$ cat src/rtl/capture_framer.sv
// capture_framer: buffers 16-bit capture samples in a FIFO and frames them
// into byte packets (A5, seq, {drop_flag,len}, payload hi/lo...) for a USB
// streamer. Define CAPTURE_FRAMER_CSUM_EN to append an XOR checksum byte.
module capture_framer #(
    parameter int PKT_WORDS     = 8,
    parameter int FIFO_LOG_SIZE = 4,
    parameter int TIMEOUT       = 1024
) (
    input  logic        mclk,
    input  logic        reset,
    input  logic [15:0] in_data,
    input  logic        in_valid,
    input  logic        have_space,
    output logic [7:0]  out_data,
    output logic        out_wr,
    output logic        busy,
    output logic [7:0]  drop_count
);
    localparam int DEPTH = 1 << FIFO_LOG_SIZE;
    localparam int CW    = FIFO_LOG_SIZE + 1;
    localparam int TW    = $clog2(TIMEOUT + 1);
    localparam logic [CW-1:0] FULL_CNT    = CW'(DEPTH);
    localparam logic [TW-1:0] TIMEOUT_CNT = TW'(TIMEOUT);
    localparam logic [31:0]   PKT_MAX     = 32'(PKT_WORDS);

    typedef enum logic [2:0] {
        IDLE, SYNC, SEQ, LEN, HI, LO
`ifdef CAPTURE_FRAMER_CSUM_EN
        , CSUM
`endif
    } state_t;

    state_t state, next_state;

    logic [FIFO_LOG_SIZE-1:0] wr_ptr, rd_ptr;
    logic [CW-1:0]            fifo_count;
    logic [15:0]              mem [DEPTH];
    logic [15:0]              head;
    logic                     full, push, pop, drop;
    logic [31:0]              count_ext;

    logic [7:0]    seq;
    logic          drop_flag;
    logic [TW-1:0] idle_timer;
    logic [6:0]    len, words_left, len_next;
    logic          start, emit, pkt_done;
    logic [7:0]    emit_byte;
`ifdef CAPTURE_FRAMER_CSUM_EN
    logic [7:0]    csum;
`endif

    assign full      = (fifo_count == FULL_CNT);
    assign push      = in_valid && !full;
    assign drop      = in_valid && full;
    assign head      = mem[rd_ptr];
    assign count_ext = 32'(fifo_count);
    // A packet never asks for more words than the FIFO holds at start, and
    // nothing else pops, so the FIFO cannot underflow mid-packet.
    assign len_next  = (count_ext >= PKT_MAX) ? 7'(PKT_WORDS) : 7'(count_ext);
    assign busy      = (state != IDLE);

    // FIFO pointers and occupancy; contents are discarded by reset
    always_ff @(posedge mclk) begin
        if (!reset) begin
            wr_ptr     <= '0;
            rd_ptr     <= '0;
            fifo_count <= '0;
        end else begin
            if (push) wr_ptr <= wr_ptr + 1'b1;
            if (pop)  rd_ptr <= rd_ptr + 1'b1;
            case ({push, pop})
                2'b10:   fifo_count <= fifo_count + 1'b1;
                2'b01:   fifo_count <= fifo_count - 1'b1;
                default: ;
            endcase
        end
    end

    // FIFO storage (no reset needed, validity tracked by pointers)
    always_ff @(posedge mclk) begin
        if (push) mem[wr_ptr] <= in_data;
    end

    // State register
    always_ff @(posedge mclk) begin
        if (!reset) state <= IDLE;
        else        state <= next_state;
    end

    // Next state and byte selection; every byte state stalls on !have_space
    always_comb begin
        next_state = state;
        start      = 1'b0;
        emit       = 1'b0;
        emit_byte  = 8'h00;
        pop        = 1'b0;
        pkt_done   = 1'b0;
        case (state)
            IDLE: begin
                if (have_space && (count_ext >= PKT_MAX ||
                    (fifo_count != '0 && idle_timer == TIMEOUT_CNT))) begin
                    start      = 1'b1;
                    next_state = SYNC;
                end
            end
            SYNC: if (have_space) begin
                emit = 1'b1; emit_byte = 8'hA5; next_state = SEQ;
            end
            SEQ: if (have_space) begin
                emit = 1'b1; emit_byte = seq; next_state = LEN;
            end
            LEN: if (have_space) begin
                emit = 1'b1; emit_byte = {drop_flag, len}; next_state = HI;
            end
            HI: if (have_space) begin
                emit = 1'b1; emit_byte = head[15:8]; next_state = LO;
            end
            LO: if (have_space) begin
                emit      = 1'b1;
                emit_byte = head[7:0];
                pop       = 1'b1;
                if (words_left == 7'd1) begin
`ifdef CAPTURE_FRAMER_CSUM_EN
                    next_state = CSUM;
`else
                    next_state = IDLE;
                    pkt_done   = 1'b1;
`endif
                end else begin
                    next_state = HI;
                end
            end
`ifdef CAPTURE_FRAMER_CSUM_EN
            CSUM: if (have_space) begin
                emit = 1'b1; emit_byte = csum; next_state = IDLE; pkt_done = 1'b1;
            end
`endif
            default: next_state = IDLE;
        endcase
    end

    // Packet length, remaining-word count and sequence number
    always_ff @(posedge mclk) begin
        if (!reset) begin
            len        <= '0;
            words_left <= '0;
            seq        <= '0;
        end else begin
            if (start) begin
                len        <= len_next;
                words_left <= len_next;
            end else if (pop) begin
                words_left <= words_left - 1'b1;
            end
            if (pkt_done) seq <= seq + 1'b1;
        end
    end

    // Drop accounting; a drop in the LEN cycle keeps the flag for next packet
    always_ff @(posedge mclk) begin
        if (!reset) begin
            drop_flag  <= 1'b0;
            drop_count <= '0;
        end else if (drop) begin
            drop_flag <= 1'b1;
            if (drop_count != 8'hFF) drop_count <= drop_count + 1'b1;
        end else if (state == LEN && emit) begin
            drop_flag <= 1'b0;
        end
    end

    // Idle timer: flushes a short packet once data has waited TIMEOUT cycles
    always_ff @(posedge mclk) begin
        if (!reset || state != IDLE || fifo_count == '0 || start)
            idle_timer <= '0;
        else if (idle_timer != TIMEOUT_CNT)
            idle_timer <= idle_timer + 1'b1;
    end

    // Registered byte output; out_data holds the last byte between writes
    always_ff @(posedge mclk) begin
        if (!reset) begin
            out_wr   <= 1'b0;
            out_data <= 8'h00;
        end else begin
            out_wr <= emit;
            if (emit) out_data <= emit_byte;
        end
    end

`ifdef CAPTURE_FRAMER_CSUM_EN
    // Running XOR over every byte emitted in the current packet
    always_ff @(posedge mclk) begin
        if (!reset || start) csum <= 8'h00;
        else if (emit)       csum <= csum ^ emit_byte;
    end
`endif

endmodule

$ cat config.mk
export PLATFORM = asap7
export DESIGN_NAME = capture_framer
export DESIGN_NICKNAME = d
export VERILOG_FILES = /design/src/rtl/capture_framer.sv
export SDC_FILE = /design/constraint.sdc
export NUM_CORES = 1
export LEC_CHECK = 0
export BUFFER_PORTS_ARGS = -buffer_cell BUFx4_ASAP7_75t_R
export CAP_MARGIN = 20
export CORE_MARGIN = 1
export CORE_UTILIZATION = 65
export CORNER = WC
export DETAILED_ROUTE_END_ITERATION = 6
export PLACE_DENSITY = 0.95
export REMOVE_ABC_BUFFERS = 1
export SYNTH_ARGS = -nofsm -noshare
export SYNTH_HDL_FRONTEND = slang
export SYNTH_SLANG_ARGS = --single-unit
$ cat constraint.sdc
# times in ps, capacitances in fF
create_clock -name mclk -period 830 [get_ports mclk]
set_input_delay 0 -clock mclk [delete_from_list [all_inputs] [get_ports mclk]]
set_output_delay 0 -clock mclk [all_outputs]
set_load 5 [all_outputs]
==> metrics.txt, run 1 <==
final setup fails=0; pre-CTS WS=183 ps; die height=20.3 um; Synth Register Bits=324; max frequency=1510 MHz; wire per inst=2.34 um; Clk pwr share=0.309; CTS tree=built; Max Cap Viol=0; nets@finish=1736; drc violations=0; CP startpoint kind=flip-flop; Final period util=0.800; Pwr Total=0.913 mW; Longest Clk Path Bufs=3; total CTS buffers=39; switching portion of total power=0.235; Hold Path Class=in -> reg; DP Area=217 sq um; post-route ant nets=0; I/O pin count=38; vias in the first global route=13800; CTS H-tree lvls=2; Psw=0.215 mW; Slew Viols, Final=0; Die W=20.3 um; Syn. warnings=1; GP Congestion=0.572; row count=67; Unique masters post-synth=31; Clk Latency, worst-skew pair=147 ps; Comb pwr share=0.172; outcome=complete, no violations; initial DRC count=369; slew margin rel.=0.0532; grt ovf=0; crit path max fanout=13; largest net degree at the start of global routing=84; VDD IR max=1.33 mV; Worst Path Class, Setup=reg -> reg; total number of vias=15000; share of layout cells above drive strength 1=0.331; clock slew at reported path FFs=23 ps; drt pass-1 iters=4; # port buffers=37; final hold violation count=0; Arrival @ worst endpoint=784 ps; dpl hpwl=2.64 mm; Clock Skew=12.0 ps; Seq/Total Area, Yosys=0.435; RSZ-0062 raised after global routing=false; crit end category=flip-flop; first-pass GRT wire length=6.89 mm; R2R setup slack=166 ps; final cell count without fillers=1870; WL final=4.38 mm; PD cells=3940 nW/um^2; Post-CTS Hold Fix Bufs=77; Power Internal=0.695 mW; CTS sink count=324; share of the synthesized area in the top cell type=0.435; Design Area, Final=232 sq um; Antenna diodes=0; DP Cell Count=1730; initial core utilization=0.658; Area Overhead vs Synth=6.61%; Post-CTS Setup Inserts=0; Post-Syn Area=217 sq um; part of the power in registers=0.518; Yosys top cell by area=DFFHQNx1; worst slew pin tran=303 ps; P_leak=2900 nW; PnR worst setup slack=166 ps; Fin Setup TNS=0 ps; Crit path required time=949 ps; gr usage total=0.128; placeable core area=330 sq um; cts repair resizes=0; cell count after synthesis=1673; Via density=8.04; DIE AREA=411 sq um; top cells by area, synth=DFFHQNx1 (43%), AO21x1 (9.5%), NAND2x1 (7.3%), OA21x2 (7.0%), NOR2x1 (5.6%); synthesized area per cell=0.130 sq um; Root Buffer=BUFx4; Final min period=664 ps
[worst max-delay path: stages (launching register included)]
cell      delay (ps)
DFFHQNx1         131
INVx1             87
AND4x1           102
AND2x2            55
FAx1              37
INVx1             34
FAx1              43
AND3x1            35
AO21x1            36
XNOR2x2           45
AND2x2            28
[metrics by stage]
step / utilization / hold slack (ps)
final: 0.701 / 12.8
after global routing: 0.701 / 5.97
after CTS: 0.701 / 7.49
after detailed placement: 0.657 / 72.1
after global placement: 0.657 / 71.7
after floorplan: - / 0.540
[cell usage after synthesis (all sizes together)]
master  count
DFFHQN    324
OA211      58
AOI21       5
AO33        3
AOI22      18
OA31        2
AND2      118
OR4        20
INV        84
OA21      149
OAI21      21
NAND2     182
OR2        18
AO22       19
AND3       43
NAND3       5
OR3        35
AO32        5
AOI211      1
AO221       2
AND5        6
AND4       13
BUF       138
FA          2
NOR2      139
OR5         5
AO21      237
XNOR2      14
XOR2        7
[final timing paths]
kind,from,endpoint,cells after the start
worst max-delay path,state[0],fifo_count[3],10
worst min-delay path,in_data[13],mem[2][13],5
worst max register to register,state[0],fifo_count[3],10
worst min register to register,drop_count[7],drop_count[7],1
[registers in the layout, summed over array words and instances, names as in the netlist, 5 cells and up, named ones only]
signal	count
seq	8
idle_timer	11
words_left	7
out_data	8
drop_count	8
mem	256
fifo_count	5
[power by group through the flow]
stage          combinational [mW]  sequential, mW  clock [mW]
2_1_floorplan               0.128           0.479           0
3_3_place_gp                0.142           0.482           0
3_5_place_dp                0.145           0.483           0
4_1_cts                     0.155           0.472       0.281
5_1_grt                     0.164           0.476       0.294
6_report                    0.157           0.473       0.282
[final cells by class]
cell class / count / area [sq um]
clock inverter: 2 / 0.146
tap: 134 / 3.91
fill: 1443 / 98.6
multi-input combinational: 1127 / 109
inverter: 84 / 3.75
sequential: 324 / 94.5
timing repair buffer: 138 / 11.5
clock buffer: 61 / 9.01
[cells in the final DEF (no fill, tap or decap), drive strengths merged]
cell type,synthesis,final
DFFHQN,324,324
AO21,237,237
BUF,138,199
NAND2,182,182
OA21,149,149
NOR2,139,139
AND2,118,118
INV,84,86
OA211,58,58
AND3,43,43
OR3,35,35
OAI21,21,21
OR4,20,20
AO22,19,19
AOI22,18,18
OR2,18,18
XNOR2,14,14
AND4,13,13
XOR2,7,7
AND5,6,6
AOI21,5,5
AO32,5,5
OR5,5,5
NAND3,5,5
AO33,3,3
AO221,2,2
OA31,2,2
FA,2,2
AOI211,1,1
[routing by layer]
metal / share of wire / wire (um) / global-route usage
M2: 0.34 / 1500 / 0.297
M3: 0.50 / 2200 / 0.270
M4: 0.13 / 591 / 0.0315
M5: 0.020 / 89 / 0.0222
M6: 0.00068 / 3 / 0
M7: 0 / 0 / 0
[cells by family after synthesis]
kind of cell	synth area share
DFF	0.435
xor gates and xnor gates	0.0155
adders and majority gates	0.00188
AOI/OAI and AO/OA	0.243
and+or+nand+nor	0.241
buffers and inverters	0.0643
(Power assumes the default switching activity.)
==> inputs of run 2 (changes only) <==
--- a/config.mk
+++ b/config.mk
@@ -5,13 +5,14 @@
 export SDC_FILE = /design/constraint.sdc
 export NUM_CORES = 1
 export LEC_CHECK = 0
+export ABC_AREA = 1
 export BUFFER_PORTS_ARGS = -buffer_cell BUFx4_ASAP7_75t_R
 export CAP_MARGIN = 20
 export CORE_MARGIN = 1
-export CORE_UTILIZATION = 65
+export CORE_UTILIZATION = 57
 export CORNER = WC
 export DETAILED_ROUTE_END_ITERATION = 6
-export PLACE_DENSITY = 0.95
+export PLACE_DENSITY = 0.9
 export REMOVE_ABC_BUFFERS = 1
 export SYNTH_ARGS = -nofsm -noshare
 export SYNTH_HDL_FRONTEND = slang
==> constraint.sdc (replaced) <==
# times in ps, capacitances in fF
create_clock -name mclk -period 575 [get_ports mclk]
set_input_delay 0 -clock mclk [delete_from_list [all_inputs] [get_ports mclk]]
set_output_delay 0 -clock mclk [all_outputs]
set_load 5 [all_outputs]
==> metrics.txt, run 2 <==
Area Overhead vs Synth=6.30%; Final min period=548 ps; RSZ-0062 raised after global routing=false; outcome=complete, no violations; crit end category=flip-flop; Max Cap Viol=0; CTS sink count=324; WL final=4.64 mm; Min Hold Slack=5.05 ps; vias in the first global route=14800; post-synthesis compound-gate area fraction=0.288; die height=22.5 um; total CTS buffers=39; nets@finish=2012; M2 Use GR=0.259; largest net degree at the start of global routing=64; commonest non-fill, non-tap cell in the layout=DFFHQNx1; Hold Path Class=in -> reg; Post-synth ARST share=0; Top Registers=mem: 256 flops, idle_timer: 11 flops; placeable core area=413 sq um; row count=75; top cells by area, synth=DFFHQNx1 (40%), NAND2x1 (11%), AO21x1 (8.5%), OAI21x1 (8.5%), OA21x2 (6.2%); initial core utilization=0.577; CTS H-tree lvls=2; gr usage total=0.110; flip-flop count of the largest register after layout=256; share of the synthesized area in the top cell type=0.396; adder-cell share of the synthesized area=0.00171; GP Congestion=0.562; drt pass-1 iters=4; synthesized area per cell=0.124 sq um; dominant synthesized flop cell=DFFHQNx1; Multi-input gate area=121 sq um; Post-CTS Setup Inserts=0; max frequency=1820 MHz; CP startpoint kind=flip-flop; initial DRC count=312; Post-Syn Area=238 sq um; dpl hpwl=3.03 mm; Synth Register Bits=324; total number of vias=16100; # port buffers=37; Root Buffer=BUFx4; most frequent cells in the layout=DFFHQNx1 (322), NAND2x1 (305), AO21x1 (233), INVx1 (225), OAI21x1 (174); largest register by flop count=mem; Worst Path Class, Setup=reg -> reg; cell count after synthesis=1921; Design Area, Final=254 sq um; Final period util=0.953; share of layout cells above drive strength 1=0.242; Slew Viols, Final=0; P_leak=3200 nW; CTS tree=built; M4 GRT Util=0.0192; fill cell count=1854; DIE AREA=504 sq um; Yosys top cell by area=DFFHQNx1; M3 usage=0.238; clock slew at reported path FFs=23 ps; drc violations=0; Crit path required time=694 ps; Longest Clk Path Bufs=3; final hold violation count=0; DP Area=239 sq um; simple-gate area share of the yosys netlist=0.207; register area=94.5 sq um; crit path max fanout=33; Clk Latency, worst-skew pair=142 ps; Top Usage Layer GRT=M2; I/O pin count=38; wire per inst=2.14 um; final setup fails=0; VDD IR max=2.10 mV; Unique masters post-synth=40; worst slew pin tran=249 ps; Seq/Total Area, Yosys=0.396; Via density=7.44; XOR/XNOR Fraction of Synth Area=0.0108; Die W=22.5 um; Antenna diodes=0; slew margin rel.=0.221; PD cells=4990 nW/um^2; Synth top cells by count=DFFHQNx1 (324), NAND2x1 (305), AO21x1 (233), INVx1 (227), OAI21x1 (174); Pwr Total=1.27 mW; first-pass GRT wire length=7.38 mm; Syn. warnings=1; grt ovf=0; Fin Setup TNS=0 ps; Clock Skew=12.0 ps; post-route ant nets=0; Arrival @ worst endpoint=667 ps; largest family of logic cells by synthesized area=compound AO/OA/AOI/OAI gates; most frequent cell after synthesis=DFFHQNx1
## run 2: per-stage QoR
stage | worst slack, ps | instances | utilization
2_1_floorplan | -890 | 1784 | -
3_3_place_gp | 51.1 | 2021 | 0.578
3_5_place_dp | 33.7 | 2021 | 0.578
4_1_cts | 10.6 | 2163 | 0.613
5_1_grt | 10.7 | 2164 | 0.613
6_report | 26.8 | 2164 | 0.613
## run 2: cell families after synthesis
group,count (synthesis)
simple gates,541
buf+inv,372
flops,324
compound gates,666
xor+xnor,16
fa+ha+maj,2
## run 2: per-layer routing
| layer | wire length [um] | vias up |
|---|---|---|
| M7 | 0 | - |
| M6 | 2 | 0 |
| M5 | 82 | 2 |
| M4 | 557 | 86 |
| M3 | 2370 | 1004 |
| M2 | 1620 | 8667 |
| M1 | - | 6333 |
## run 2: what timing repair did
action,in CTS,in global routing
endpoints found under the setup margin,0,1
hold endpoints to repair,293,4
hold buffers,77,1
gates resized for setup,0,1
## run 2: cell type report
| type | instances | area share |
|---|---|---|
| multi-input cells | 1225 | 0.477 |
| flip-flops and latches | 324 | 0.373 |
| repair buffers | 165 | 0.0556 |
| inverters | 235 | 0.0416 |
| clock buffers | 64 | 0.0351 |
| well taps | 150 | 0.0173 |
| clock inverters | 1 | 0.000288 |
## run 2: final timing paths
check	startpoint	to	slack, ps	depth (start not counted)
max	fifo_count[3]	mem[15][1]	27	10
min	in_data[8]	mem[12][8]	5	5
max reg2reg	fifo_count[3]	mem[15][1]	27	10
min reg2reg	len[3]	len[3]	94	1
## run 2: critical path: stages (launching register included)
cell and delay (ps):
DFFHQNx1 97, AND4x2 73, AO21x2 41, BUFx3 56, INVx2 37, NAND2x2 40, NOR2x2 21, BUFx5 67
NOR2x1 25, AO21x1 28, BUFx2 27
## run 2: power breakdown
| part | internal, mW | switching, mW |
|---|---|---|
| logic | 0.106 | 0.114 |
| clock network | 0.219 | 0.179 |
| registers | 0.613 | 0.0313 |
| total | 0.938 | 0.325 |
==> inputs of run 3 (changes only) <==
--- a/config.mk
+++ b/config.mk
@@ -5,14 +5,15 @@
 export SDC_FILE = /design/constraint.sdc
 export NUM_CORES = 1
 export LEC_CHECK = 0
-export ABC_AREA = 1
 export BUFFER_PORTS_ARGS = -buffer_cell BUFx4_ASAP7_75t_R
 export CAP_MARGIN = 20
+export CELL_PAD_IN_SITES_DETAIL_PLACEMENT = 2
+export CELL_PAD_IN_SITES_GLOBAL_PLACEMENT = 2
 export CORE_MARGIN = 1
-export CORE_UTILIZATION = 57
+export CORE_UTILIZATION = 38
 export CORNER = WC
 export DETAILED_ROUTE_END_ITERATION = 6
-export PLACE_DENSITY = 0.9
+export PLACE_DENSITY = 0.89
 export REMOVE_ABC_BUFFERS = 1
 export SYNTH_ARGS = -nofsm -noshare
 export SYNTH_HDL_FRONTEND = slang
==> metrics.txt, run 3 (synthesis results as in run 1) <==
DIE AREA=671 sq um; drc violations=0; R2R setup slack=33 ps; CTS sink count=324; Fin Setup TNS=0 ps; PD cells=5590 nW/um^2; Via density=7.93; hold path depth=4; final hold violation count=0; Top delay family on crit path=buffers and inverters; total CTS buffers=20; max frequency=1850 MHz; Slew Viols, Final=0; PnR worst setup slack=33.5 ps; crit path max fanout=35; Top Registers=mem: 256 flops, idle_timer: 11 flops; Comb pwr share=0.167; P_leak=2970 nW; share of layout cells above drive strength 1=0.320; slew margin rel.=0.418; HP Start=in_data[2]; initial core utilization=0.383; GP Congestion=0.542; RSZ-0062 raised after global routing=false; Max Cap Viol=0; first-pass GRT wire length=7.89 mm; post-route ant nets=0; R2R depth=9; initial DRC count=308; Area Overhead vs Synth=7.24%; VDD IR max=2.21 mV; Power Internal=0.987 mW; Antenna diodes=0; Longest Clk Path Bufs=3; WL final=5.17 mm; dpl hpwl=3.19 mm; CTS tree=built; Root Buffer=BUFx8; CP most frequent cell=AO21x1; DP Area=221 sq um; Arrival @ worst endpoint=650 ps; Final period util=0.942; Psw=0.313 mW; most frequent cells in the layout=DFFHQNx1 (323), AO21x1 (237), NAND2x1 (182), OA21x2 (149), NOR2x1 (139); final setup fails=0; switching portion of total power=0.240; clock slew at reported path FFs=29 ps; vias in the first global route=14400; largest register by flop count=mem; CP Cell Sequence=BUFx6f -> BUFx5 -> AND2x2 -> AO21x1 -> AO22x1 -> OR4x1 -> AO21x1 -> AOI21x1 -> BUFx2; # port buffers=37; CP startpoint kind=flip-flop; CTS H-tree lvls=1; Worst path slowest cell=DFFHQNx3; Design Area, Final=233 sq um; die height=25.9 um; R2R Path End=out_data[1]; worst slew pin tran=186 ps; Clk pwr share=0.311; Clk Latency, worst-skew pair=133 ps; crit end category=flip-flop; flip-flop count of the largest register after layout=256; outcome=complete, no violations; drt pass-1 iters=4; Die W=25.9 um; row count=88; Crit path required time=683 ps; CP max stage delay=114 ps; largest net degree at the start of global routing=36; part of the power in registers=0.522; worst path bufs/invs=3; I/O pin count=38; Worst Path Class, Setup=reg -> reg; total number of vias=14900; grt ovf=0; placeable core area=567 sq um; commonest non-fill, non-tap cell in the layout=DFFHQNx1; wire per inst=2.74 um; Worst Hold Path EP=mem[11][2]; Hold Path Class=in -> reg; nets@finish=1718; pre-CTS WS=45.8 ps; gr usage total=0.0913; Clock Skew=14.1 ps; cts repair resizes=0; Final min period=542 ps
==> run 3: cell count changes in the layout (fill, tap and decap cells not counted), moves of 18 or more <==
cell,change
OAI21x1,-153
INVx1,-144
NAND2x1,-123
AND2x2,+86
AOI21x1,-72
OA211x2,+55
NOR2x1,+40
BUFx2,-35
BUFx8,-31
AO21x2,-28
OR3x1,+26
AO22x1,+18
BUFx16f,+18
==> run 3: repair_timing <==
action	4_1_cts	5_1_grt
hold endpoints to repair	288	25
hold buffers	45	4
setup buffers	0	0
==> run 3: through the flow <==
step | util | std cells | power (mW) | hold slack (ps)
6_report | 0.411 | 1885 | 1.30 | 0.957
5_1_grt | 0.411 | 1885 | 1.34 | 0.344
4_1_cts | 0.410 | 1881 | 1.31 | 0.0151
3_5_place_dp | 0.390 | 1801 | 0.908 | 72.4
3_3_place_gp | 0.390 | 1801 | 0.902 | 71.7
2_1_floorplan | - | 1535 | 0.876 | 0.540
==> run 3: worst min-delay path, cell delays in order <==
cell and delay (ps):
BUFx2 23, BUFx4 37, BUFx2 51, AO21x1 42
==> run 3: cell type report <==
class | instances | area, sq um
clock buffers | 33 | 7.70
clock inverters | 2 | 0.481
inverters | 84 | 3.75
fillers | 3214 | 334
multi-input cells | 1127 | 109
flip-flops and latches | 324 | 94.5
repair buffers | 139 | 12.6
well taps | 176 | 5.13
==> run 3: power groups by stage <==
stage | combinational [mW] | sequential [mW] | clock (mW)
finish | 0.217 | 0.681 | 0.405
global route | 0.228 | 0.685 | 0.423
CTS | 0.217 | 0.682 | 0.408
detailed placement | 0.211 | 0.697 | 0
global placement | 0.206 | 0.695 | 0
floorplan | 0.185 | 0.691 | 0
==> run 3: worst max path at each step <==
stage / end / depth (start not counted) / startpoint
finish: out_data[1] / 9 / flip-flop
global route: out_data[1] / 9 / flip-flop
CTS: out_data[1] / 9 / flip-flop
detailed placement: fifo_count[3] / 10 / fifo_count[2]
global placement: fifo_count[3] / 10 / fifo_count[2]
floorplan: out_data[6] / 6 / flip-flop
==> run 3: metal layers <==
metal	wire length, um	share of wire	vias up	track usage
M6	0	0	0	0
M7	0	0	-	0
M5	85	0.016	0	0.0110
M4	312	0.060	63	0.0133
M3	2590	0.50	548	0.193
M1	-	-	5673	-
M2	2180	0.42	8662	0.223
